[src/rtl/spi_txn_arbiter.sv]
`default_nettype none
// ============================================================================
// Module   : spi_txn_arbiter
// Function : Round-robin sharing of one SPI master among NREQ requesters,
//            with per-transaction timeout and one-hot acknowledge.
// Revision : 1.0
// ============================================================================
module spi_txn_arbiter #(
  parameter int NREQ    = 4,
  parameter int TIMEOUT = 255
) (
  input  logic              global_clk,
  input  logic              reset,
  input  logic [NREQ-1:0]   req,
  input  logic [8*NREQ-1:0] req_tx,
  output logic [NREQ-1:0]   ack,
  output logic [7:0]        rsp_rx,
  output logic              rsp_err,
  output logic [7:0]        m_reg,
  output logic              get_data,
  input  logic              spi_done,
  input  logic [7:0]        spi_rx,
  output logic [NREQ-1:0]   slave_sel,
  output logic              busy
);

  localparam int c_iw = (NREQ > 1) ? $clog2(NREQ) : 1;
  localparam int c_tw = $clog2(TIMEOUT + 1);
  localparam logic [c_iw-1:0] c_last_init = c_iw'(NREQ - 1);
  localparam logic [c_tw-1:0] c_tmax      = c_tw'(TIMEOUT - 1);
  localparam logic [c_tw-1:0] c_tone      = c_tw'(1);

  typedef enum logic [2:0] {
    S_IDLE  = 3'd0,
    S_SETUP = 3'd1,
    S_START = 3'd2,
    S_WAIT  = 3'd3,
    S_GAP   = 3'd4
  } state_t;

  state_t          r_state;
  logic [c_iw-1:0] r_grant;
  logic [c_iw-1:0] r_last_grant;
  logic [c_tw-1:0] r_timer;

  logic [c_iw-1:0] w_winner;
  logic [c_iw-1:0] w_cand;
  logic            w_found;
  logic [7:0]      w_tx;
  logic [NREQ-1:0] w_onehot;

  // Search starts just above the previous winner so every requester gets a turn.
  always_comb begin
    w_winner = '0;
    w_cand   = '0;
    w_found  = 1'b0;
    for (int k = 1; k <= NREQ; k++) begin
      w_cand = c_iw'((int'(r_last_grant) + k) % NREQ);
      if (!w_found && req[w_cand]) begin
        w_winner = w_cand;
        w_found  = 1'b1;
      end
    end
  end

  always_comb begin
    w_tx     = '0;
    w_onehot = '0;
    for (int k = 0; k < NREQ; k++) begin
      if (w_winner == c_iw'(k)) begin
        w_tx        = req_tx[8*k +: 8];
        w_onehot[k] = 1'b1;
      end
    end
  end

  always_ff @(posedge global_clk or negedge reset) begin
    if (!reset) begin
      r_state      <= S_IDLE;
      r_grant      <= '0;
      r_last_grant <= c_last_init;
      r_timer      <= '0;
      m_reg        <= '0;
      get_data     <= 1'b0;
      ack          <= '0;
      rsp_rx       <= '0;
      rsp_err      <= 1'b0;
      slave_sel    <= '0;
      busy         <= 1'b0;
    end else begin
      get_data <= 1'b0;
      ack      <= '0;
      case (r_state)
        S_IDLE: begin
          if (w_found) begin
            r_grant   <= w_winner;
            m_reg     <= w_tx;
            slave_sel <= w_onehot;
            busy      <= 1'b1;
            r_state   <= S_SETUP;
          end
        end
        S_SETUP: begin
          get_data <= 1'b1;
          r_state  <= S_START;
        end
        S_START: begin
          r_timer <= '0;
          r_state <= S_WAIT;
        end
        S_WAIT: begin
          // A done arriving on the last allowed cycle still counts as success.
          if (spi_done) begin
            rsp_rx  <= spi_rx;
            rsp_err <= 1'b0;
            ack     <= slave_sel;
            r_state <= S_GAP;
          end else if (r_timer == c_tmax) begin
            rsp_rx  <= 8'h00;
            rsp_err <= 1'b1;
            ack     <= slave_sel;
            r_state <= S_GAP;
          end else begin
            r_timer <= r_timer + c_tone;
          end
        end
        S_GAP: begin
          slave_sel    <= '0;
          busy         <= 1'b0;
          r_last_grant <= r_grant;
          r_state      <= S_IDLE;
        end
        default: r_state <= S_IDLE;
      endcase
    end
  end

endmodule
`default_nettype wire

[config.mk]
export PLATFORM = ihp-sg13g2
export DESIGN_NAME = spi_txn_arbiter
export DESIGN_NICKNAME = d
export VERILOG_FILES = /design/src/rtl/spi_txn_arbiter.sv
export SDC_FILE = /design/constraint.sdc
export NUM_CORES = 1
export LEC_CHECK = 0
export ABC_AREA = 1
export BUFFER_PORTS_ARGS = -buffer_cell sg13g2_buf_4
export CELL_PAD_IN_SITES_DETAIL_PLACEMENT = 0
export CELL_PAD_IN_SITES_GLOBAL_PLACEMENT = 1
export CORE_MARGIN = 20
export CORE_UTILIZATION = 43
export CTS_BUF_LIST = sg13g2_buf_4 sg13g2_buf_8 sg13g2_buf_16
export DETAILED_ROUTE_END_ITERATION = 10
export PLACE_DENSITY_LB_ADDON = 0.08
export SKIP_CTS_REPAIR_TIMING = 1
export SLEW_MARGIN = 5
export SYNTH_ARGS = -nofsm -noshare
export SYNTH_HDL_FRONTEND = slang
export SYNTH_SLANG_ARGS = --single-unit
[constraint.sdc]
create_clock -name global_clk -period 3.7 [get_ports global_clk]
set_input_delay 0.925 -clock global_clk [delete_from_list [all_inputs] [get_ports global_clk]]
set_output_delay 0.925 -clock global_clk [all_outputs]
set_load 0.005 [all_outputs]
==> run metrics, run 1 <==
status=complete, no violations; drt drc=0; final core utilization=58.3%; Die Y=138 um; nets@finish=439; Clock Pin Slew Worst Setup and Hold Paths=0.05 ns; Max Root-Sink Buffers=2; Arrival @ worst endpoint=2.16 ns; antenna violations before repair=0; # IOs=74; number of synthesized register bits=42; minimum clock period=2.04 ns; ratio of cells with drive above 1 in the final layout=23.0%; antenna cells=0; CP Data Required Time=3.82 ns; Leak=0.269 uW; CTS tree=done; max-fanout violation count=0; distinct cell type count after synthesis=24; Worst VDD drop=3370 uV; Worst Min Path Start=r_state[2]; largest net degree at the start of global routing=9; post-synthesis mux area share=0%; CTS H-tree lvls=3; placed instance area=5230 um2; FP Rows=25; port bufs=73; Worst setup EP type=register; Highest Signal Layer=Metal4; Via-to-Cell Ratio=5.24; first-pass GRT wire length=14.2 mm; Clk Latency, worst-skew pair=0.23 ns; CP Max Fanout=8; Die Width=138 um; Placed Cells=381; Avg Cell Area, Syn=13.9 um2; synth top area cells=dfrbpq_1 (50%), nand2_1 (12%), nand3_1 (7.0%), nor2_1 (5.6%), inv_1 (4.9%); global route overflow=0; core box area=9250 um2; Slew HR=88.4%; count of final setup violators=0; max frequency=490 MHz; Yosys warnings=1; Final Max Tran Viols=0; sequential-to-total area share from yosys stat=49.6%; number of global-route vias before repair=2305; Sink Count=42; post-synthesis xor/xnor area fraction=0.700%; worst r2r path cells=11; post-route ant nets=0; post-route cell area=5390 um2; Metal3 wire length=3.84 mm; crit path launch=req[2]; routed vias=2075; Maximum Capacitance Violations=0; gr usage total=6.59%; largest family of logic cells by synthesized area=simple AND/OR/NAND/NOR gates; pwr/cell area=364 nW/um2; GPL Wtd Cong=0.539; synthesized instance count=298; WHS Path Cells=1; compound-gate portion of the synthesized area=7.70%; Crit Reg-Reg Startpoint=r_last_grant[0]; Worst Max-Slew Pin Slew=0.291 ns; Worst Skew=0.00957 ns; worst hold margin=0.282 ns; Fin. Hold Viols=0; Mapped Nets=345; Final period util=55.1%; unrepaired setup endpoints after global routing=false; top-area cell type share of the netlist area=49.6%; Starting Density=44.8%; drt pass-1 iters=4; simple-gate share of the synthesized area=34.4%; number of CTS-inserted buffers=9; fin cells=396; fill count=542; area of the mapped netlist=4150 um2; Hold WC Path Type=register to register; Metal4 wire length=62 um; final WL=8.72 mm; initial drt markers=82; setup TNS=0 ns; Tapcells=0; crit path kind=input port to register; Clock Tree Root=buf_4; area delta synth->final=30.0%; Yosys top cell by area=dfrbpq_1; Critical Path Source Type=input port; Die ar.=19100 um2; wire per inst=22.0 um; Detailed Place HPWL=7.20 mm; WL Metal2=4.82 mm
## cell usage after synthesis
master / n
nand2_1: 71
nor2b_1: 20
nor2_1: 32
inv_1: 37
xor2_1: 1
buf_8: 3
inv_2: 1
buf_1: 1
a21oi_1: 13
nor2_2: 2
xnor2_1: 1
buf_2: 2
nand2_2: 4
dfrbpq_1: 42
nand3_1: 32
a21o_1: 2
inv_4: 1
o21ai_1: 17
nor3_1: 3
nand2b_1: 6
nor4_1: 3
nand4_1: 1
nor3_2: 1
a22oi_1: 2
## layer usage
layer   global-route usage (%)  vias to the layer above
Metal5                       0                        -
Metal4                       0                        0
Metal2                    17.0                      894
Metal1                       -                     1166
Metal3                    10.2                       15
## worst max-delay path, cell delays in order
cell     delay (ns)
buf_4          0.07
inv_1          0.04
nand2_1        0.03
nand2_1        0.08
nor2_1         0.07
nor2_1         0.05
nand3_1        0.05
nand3_1        0.22
buf_1          0.19
nor2_2         0.19
a21oi_1        0.11
nor2b_1        0.09
nor2_1         0.05
## final timing paths
kind,to,slack (ns)
hold / removal,get_data,0.28
min in group asynchronous,rsp_rx[2],0.88
max in group asynchronous,slave_sel[1],2.28
hold reg to reg,get_data,0.28
setup / recovery,m_reg[2],1.66
setup reg to reg,m_reg[2],1.96
## stage by stage
stage / worst slack (ns) / power [uW]
finish: 1.66 / 1960
CTS: 1.65 / 1990
floorplan: 1.85 / 1490
detailed placement: 1.40 / 1780
global placement: 1.41 / 1770
global route: 1.43 / 2120
## cells in the final DEF, fill, tap and decap left out
cell type  synthesis  layout
nand2_1           71      71
inv_1             37      43
nor2_1            32      32
nor2b_1           20      20
inv_2              1       1
nand3_1           32      32
xnor2_1            1       1
nor2_2             2       2
nand2b_1           6       6
nand4_1            1       1
a22oi_1            2       2
nor3_2             1       1
a21o_1             2       2
a21oi_1           13      13
inv_4              1       1
dfrbpq_1          42      42
xor2_1             1       1
nor3_1             3       3
nor4_1             3       3
o21ai_1           17      17
buf_1              1      16
nand2_2            4       4
buf_4              0      82
## power breakdown
group	internal (uW)	switching (uW)	total, uW
Combinational	370	471	841
Sequential	850	73.1	923
Clock	94.2	104	199
## kinds of logic after synthesis
family / after synthesis
AND/OR/NAND/NOR: 175
buffers and inverters: 45
flip-flops: 42
AO/OA/AOI/OAI: 34
XOR/XNOR: 2
## area by class of cell
type | count | area, um2 | share of cell area (%)
inverters | 39 | 220 | 4.07
clock inverters | 6 | 32.7 | 0.606
repair buffers | 89 | 1180 | 21.8
clock buffers | 9 | 131 | 2.42
flip-flops and latches | 42 | 2060 | 38.2
multi-input cells | 211 | 1770 | 32.9
(Power assumes the default switching activity.)
==> inputs of run 2 (changes only) <==
--- a/config.mk
+++ b/config.mk
@@ -10,7 +10,7 @@
 export CELL_PAD_IN_SITES_DETAIL_PLACEMENT = 0
 export CELL_PAD_IN_SITES_GLOBAL_PLACEMENT = 1
 export CORE_MARGIN = 20
-export CORE_UTILIZATION = 43
+export CORE_UTILIZATION = 36
 export CTS_BUF_LIST = sg13g2_buf_4 sg13g2_buf_8 sg13g2_buf_16
 export DETAILED_ROUTE_END_ITERATION = 10
 export PLACE_DENSITY_LB_ADDON = 0.08
==> constraint.sdc (replaced) <==
create_clock -name global_clk -period 1.7 [get_ports global_clk]
set_input_delay 0.425 -clock global_clk [delete_from_list [all_inputs] [get_ports global_clk]]
set_output_delay 0.425 -clock global_clk [all_outputs]
set_load 0.005 [all_outputs]
==> run 2 against run 1 <==
Power up 130%. Cell area up 1.5%. Critical path depth down 2. Sequential share of layout area down 0.55 points. Flip-flop and latch count unchanged. Combinational power up 130%. Die area up 14%. Critical path type is now register to register. Critical endpoint is now slave_sel[0]. Largest cell class unchanged.
==> run metrics, run 2 (synthesized netlist as in run 1, its figures left out) <==
GPL Wtd Cong=0.543 (+0.72%); Arrival @ worst endpoint=1.57 ns (-0.59 ns); CP Max Fanout=8 (unchanged); Worst setup EP type=register; setup TNS=0 ns (unchanged); antenna violations before repair=0 (unchanged); gr usage total=6.08% (-0.52 points); pwr/cell area=808 nW/um2 (+120%); Fin. Hold Viols=0 (unchanged); Clock Tree Root=buf_4; crit path launch=r_last_grant[0]; drt drc=0 (unchanged); worst r2r path cells=11 (unchanged); number of CTS-inserted buffers=9 (unchanged); fill count=667 (+23%); max-fanout violation count=0 (unchanged); routed vias=2069 (-0.29%); worst reg2reg path endpoint=slave_sel[0]; status=complete, no violations; port bufs=73 (unchanged); Max Root-Sink Buffers=2 (unchanged); FP Rows=27 (+8.0%); final core utilization=50.1% (-8.1 points); Clk Latency, worst-skew pair=0.23 ns (about the same); reg2reg setup slack=0.23 ns (-1.73 ns); Clock Pin Slew Worst Setup and Hold Paths=0.05 ns (about the same); most frequent cells in the layout=buf_4 (82), nand2_1 (71), inv_1 (43); Worst Max-Slew Pin Slew=0.306 ns (+0.0148 ns); nets@finish=447 (+1.8%); CTS tree=done; wire per inst=22.5 um (+2.1%); Detailed Place HPWL=7.43 mm (+3.2%); commonest non-fill, non-tap cell in the layout=buf_4; Die Y=147 um (+6.6%); Die Width=147 um (+6.6%); Maximum Capacitance Violations=0 (unchanged); initial drt markers=103 (+26%); final WL=9.09 mm (+4.2%); largest net degree at the start of global routing=9 (unchanged); Worst VDD drop=10100 uV (+200%); Leak=0.372 uW (+39%); CP Data Required Time=1.80 ns (-2.02 ns); Worst Skew=0.00611 ns (-0.00346 ns); Slew HR=87.8% (-0.59 points); ratio of cells with drive above 1 in the final layout=24.0% (+1.0 points); Final period util=86.5%; Hold WC Path Type=register to register; # IOs=74 (unchanged); Tapcells=0 (unchanged); Crit Reg-Reg Startpoint=r_last_grant[0]; Worst Min Path Start=r_grant[1]; global route overflow=0 (unchanged); area delta synth->final=32.0%; first-pass GRT wire length=14.7 mm (+3.6%); CTS H-tree lvls=3 (unchanged); Starting Density=38.0% (-6.9 points); post-route ant nets=0 (unchanged); unrepaired setup endpoints after global routing=false; WHS Path Cells=1 (unchanged); Die ar.=21700 um2 (+14%); count of final setup violators=0 (unchanged); Sink Count=42 (unchanged); minimum clock period=1.47 ns; crit path kind=register to register; number of global-route vias before repair=2317 (+0.52%); core box area=10900 um2 (+18%); Critical Path Source Type=register; Register Area=2060 um2 (about the same); drt pass-1 iters=6 (+2); max frequency=680 MHz; antenna cells=0 (unchanged); multi-input combinational cell area=1770 um2 (unchanged); Via-to-Cell Ratio=5.12 (-2.3%); Final Max Tran Viols=0 (unchanged); Min-Delay Endpoint=r_last_grant[1]
[run 2: layout make-up]
type | instances | share of cell area [%]
clock inverters | 6 | 0.597
clock buffers | 9 | 2.39
multi-input cells | 211 | 32.4
flip-flops and latches | 42 | 37.6
inverters | 39 | 4.01
repair buffers | 97 | 23.0
[run 2: where the power goes]
group | total (uW) | switching (uW) | internal [uW]
logic | 1970 | 1070 | 900
registers | 2010 | 158 | 1850
clock network | 442 | 236 | 205
total | 4420 | 1470 | 2960
[run 2: through the flow]
step	power [uW]	std cells	area (um2)	hold slack [ns]	worst slack (ns)
after floorplan	3230	298	4150	0.248	0.350
after global placement	3960	387	5280	0.261	0.0896
after detailed placement	3970	387	5280	0.267	0.0795
after CTS	4410	402	5440	0.280	0.160
after global routing	4790	404	5470	0.302	0.0454
final	4420	404	5470	0.280	0.229
[run 2: how the worst max path moves through the flow]
stage / to / slack [ns] / cells past startpoint
after floorplan: m_reg[7] / 0.35 / 13
after global placement: m_reg[0] / 0.09 / 12
after detailed placement: m_reg[6] / 0.08 / 12
after CTS: m_reg[5] / 0.16 / 11
after global routing: m_reg[1] / 0.05 / 13
final: slave_sel[0] / 0.23 / 11
[run 2: critical path, cell delays in order (launching register included)]
cell	delay, ns
dfrbpq_2	0.24
buf_1	0.14
xor2_1	0.16
nand2_2	0.08
nand2_2	0.05
nand2_1	0.06
nand3_1	0.06
nand2_2	0.11
nor2_2	0.18
buf_1	0.13
nand3_1	0.08
o21ai_1	0.05
[run 2: per-layer routing]
layer	track usage, %	vias up	wire (um)
Metal4	0	0	68
Metal2	15.5	866	5070
Metal3	9.50	16	3950
Metal5	0	-	0
Metal1	-	1187	-
==> inputs of run 3 (changes only) <==
--- a/config.mk
+++ b/config.mk
@@ -10,7 +10,7 @@
 export CELL_PAD_IN_SITES_DETAIL_PLACEMENT = 0
 export CELL_PAD_IN_SITES_GLOBAL_PLACEMENT = 1
 export CORE_MARGIN = 20
-export CORE_UTILIZATION = 36
+export CORE_UTILIZATION = 35
 export CTS_BUF_LIST = sg13g2_buf_4 sg13g2_buf_8 sg13g2_buf_16
 export DETAILED_ROUTE_END_ITERATION = 10
 export PLACE_DENSITY_LB_ADDON = 0.08
==> run 3 against run 2 <==
Clock skew grew 0.00092 ns. Die area grew 2.1%. Worst setup slack lost 0.010 ns. Cell area grew 0.17%. Global-route usage shrank 0.13 points. Clock power shrank 1%. Worst hold slack lost 0.0024 ns. First-iteration DRC count shrank 24%. Critical path type unchanged. Largest cell class unchanged. Largest power group unchanged.
==> run metrics, run 3 (synthesized netlist as in run 1, its figures left out) <==
largest net degree at the start of global routing=9 (unchanged); Die Width=149 um (+1.0%); Hold WC Path Type=register to register; Detailed Place HPWL=7.34 mm (-1.3%); Metal4 wire length=155 um (+130%); Final period util=87.1% (+0.60 points); pwr/cell area=806 nW/um2 (-0.21%); Worst Skew=0.00703 ns (+0.000918 ns); core box area=11500 um2 (+5.1%); nets@finish=446 (-0.22%); Worst Min Path Start=r_grant[1]; Die Y=149 um (+1.0%); Highest Signal Layer=Metal4; CTS tree=done; number of global-route vias before repair=2316 (-0.043%); worst r2r path cells=12 (+1); Slew HR=87.1% (-0.72 points); Tapcells=0 (unchanged); unrepaired setup endpoints after global routing=false; area delta synth->final=32.2%; antenna cells=0 (unchanged); Worst VDD drop=9150 uV (-9.8%); FP Rows=28 (+3.7%); Tot Pwr=4420 uW (about the same); Arrival @ worst endpoint=1.60 ns (+0.03 ns); Worst Max-Slew Pin Slew=0.324 ns (+0.0181 ns); Clock Pin Slew Worst Setup and Hold Paths=0.05 ns (about the same); Worst setup EP type=register; Metal3 wire length=4.00 mm (+1.2%); max frequency=675 MHz (-0.68%); gr usage total=5.95% (-0.13 points); Starting Density=36.1% (-1.8 points); Max Root-Sink Buffers=2 (unchanged); crit path kind=register to register; minimum clock period=1.48 ns (+0.0101 ns); routed vias=2119 (+2.4%); setup TNS=0 ns (unchanged); global route overflow=0 (unchanged); initial drt markers=78 (-24%); Min-Delay Endpoint=r_last_grant[1]; worst hold margin=0.277 ns (-0.00241 ns); # IOs=74 (unchanged); status=complete, no violations; drt drc=0 (unchanged); first-pass GRT wire length=14.6 mm (-0.83%); crit path launch=r_last_grant[0]; count of final setup violators=0 (unchanged); commonest non-fill, non-tap cell in the layout=buf_4; Clk Latency, worst-skew pair=0.23 ns (about the same); final WL=8.92 mm (-1.9%); worst reg2reg path endpoint=m_reg[4]; Clock Tree Root=buf_4; CTS H-tree lvls=3 (unchanged); drt pass-1 iters=4 (-2); port bufs=73 (unchanged); most frequent cells in the layout=buf_4 (82), nand2_1 (71), inv_1 (43); number of CTS-inserted buffers=9 (unchanged); WL Metal2=4.76 mm (-6.1%); Final Max Tran Viols=0 (unchanged); max-fanout violation count=0 (unchanged); Leak=0.402 uW (+7.9%); post-route ant nets=0 (unchanged); ratio of cells with drive above 1 in the final layout=24.3% (+0.31 points); Via-to-Cell Ratio=5.26 (+2.7%); GPL Wtd Cong=0.541 (-0.37%); Fin. Hold Viols=0 (unchanged); CP Max Fanout=8 (unchanged); fin cells=403 (-0.25%); reg2reg setup slack=0.22 ns (about the same); Crit Reg-Reg Startpoint=r_last_grant[0]; CP Data Required Time=1.82 ns (+0.02 ns); wire per inst=22.1 um (-1.7%); Sink Count=42 (unchanged); Die ar.=22200 um2 (+2.1%); Maximum Capacitance Violations=0 (unchanged); WHS Path Cells=1 (unchanged); Placed Cells=386 (-0.26%); antenna violations before repair=0 (unchanged); Critical Path Source Type=register
[run 3: where the power goes]
group / internal (uW) / switching [uW] / total [uW]
Clock: 205 / 232 / 437
Combinational: 910 / 1060 / 1970
Sequential: 1850 / 159 / 2010
Total: 2970 / 1450 / 4420
[run 3: routing by layer]
metal / vias to the layer above / track usage (%)
Metal5: - / 0
Metal4: 0 / 0
Metal3: 15 / 9.79
Metal2: 919 / 14.6
Metal1: 1185 / -
[run 3: stage by stage]
step                area [um2]  utilization, %  setup slack, ns
detailed placement        5290            46.0           0.0489
global placement          5290            46.0           0.0268
CTS                       5450            47.5            0.139
finish                    5480            47.8            0.219
floorplan                 4150               -            0.350
global route              5480            47.8           0.0209
[run 3: worst max-delay path by stage]
stage	end	slack [ns]	depth (start not counted)
6_report	m_reg[4]	0.22	12
5_1_grt	m_reg[7]	0.02	13
4_1_cts	m_reg[1]	0.14	12
3_5_place_dp	m_reg[1]	0.05	13
3_3_place_gp	m_reg[1]	0.03	13
2_1_floorplan	m_reg[7]	0.35	13
[run 3: critical path: stages, from the launching register on]
cell	delay (ns)
dfrbpq_2	0.23
buf_1	0.13
nor2_1	0.06
nor2_1	0.07
nand2_1	0.11
nand3_1	0.08
nor2b_1	0.19
buf_2	0.17
buf_1	0.10
nand3_1	0.08
nand3_1	0.07
nor2b_1	0.04
nor2b_1	0.04
[run 3: cell type report]
| type | count | area [um2] |
|---|---|---|
| fillers | 732 | 6000 |
| flip-flops and latches | 42 | 2060 |
| multi-input cells | 211 | 1770 |
| repair buffers | 96 | 1270 |
| inverters | 39 | 220 |
| clock buffers | 9 | 131 |
| clock inverters | 6 | 32.7 |
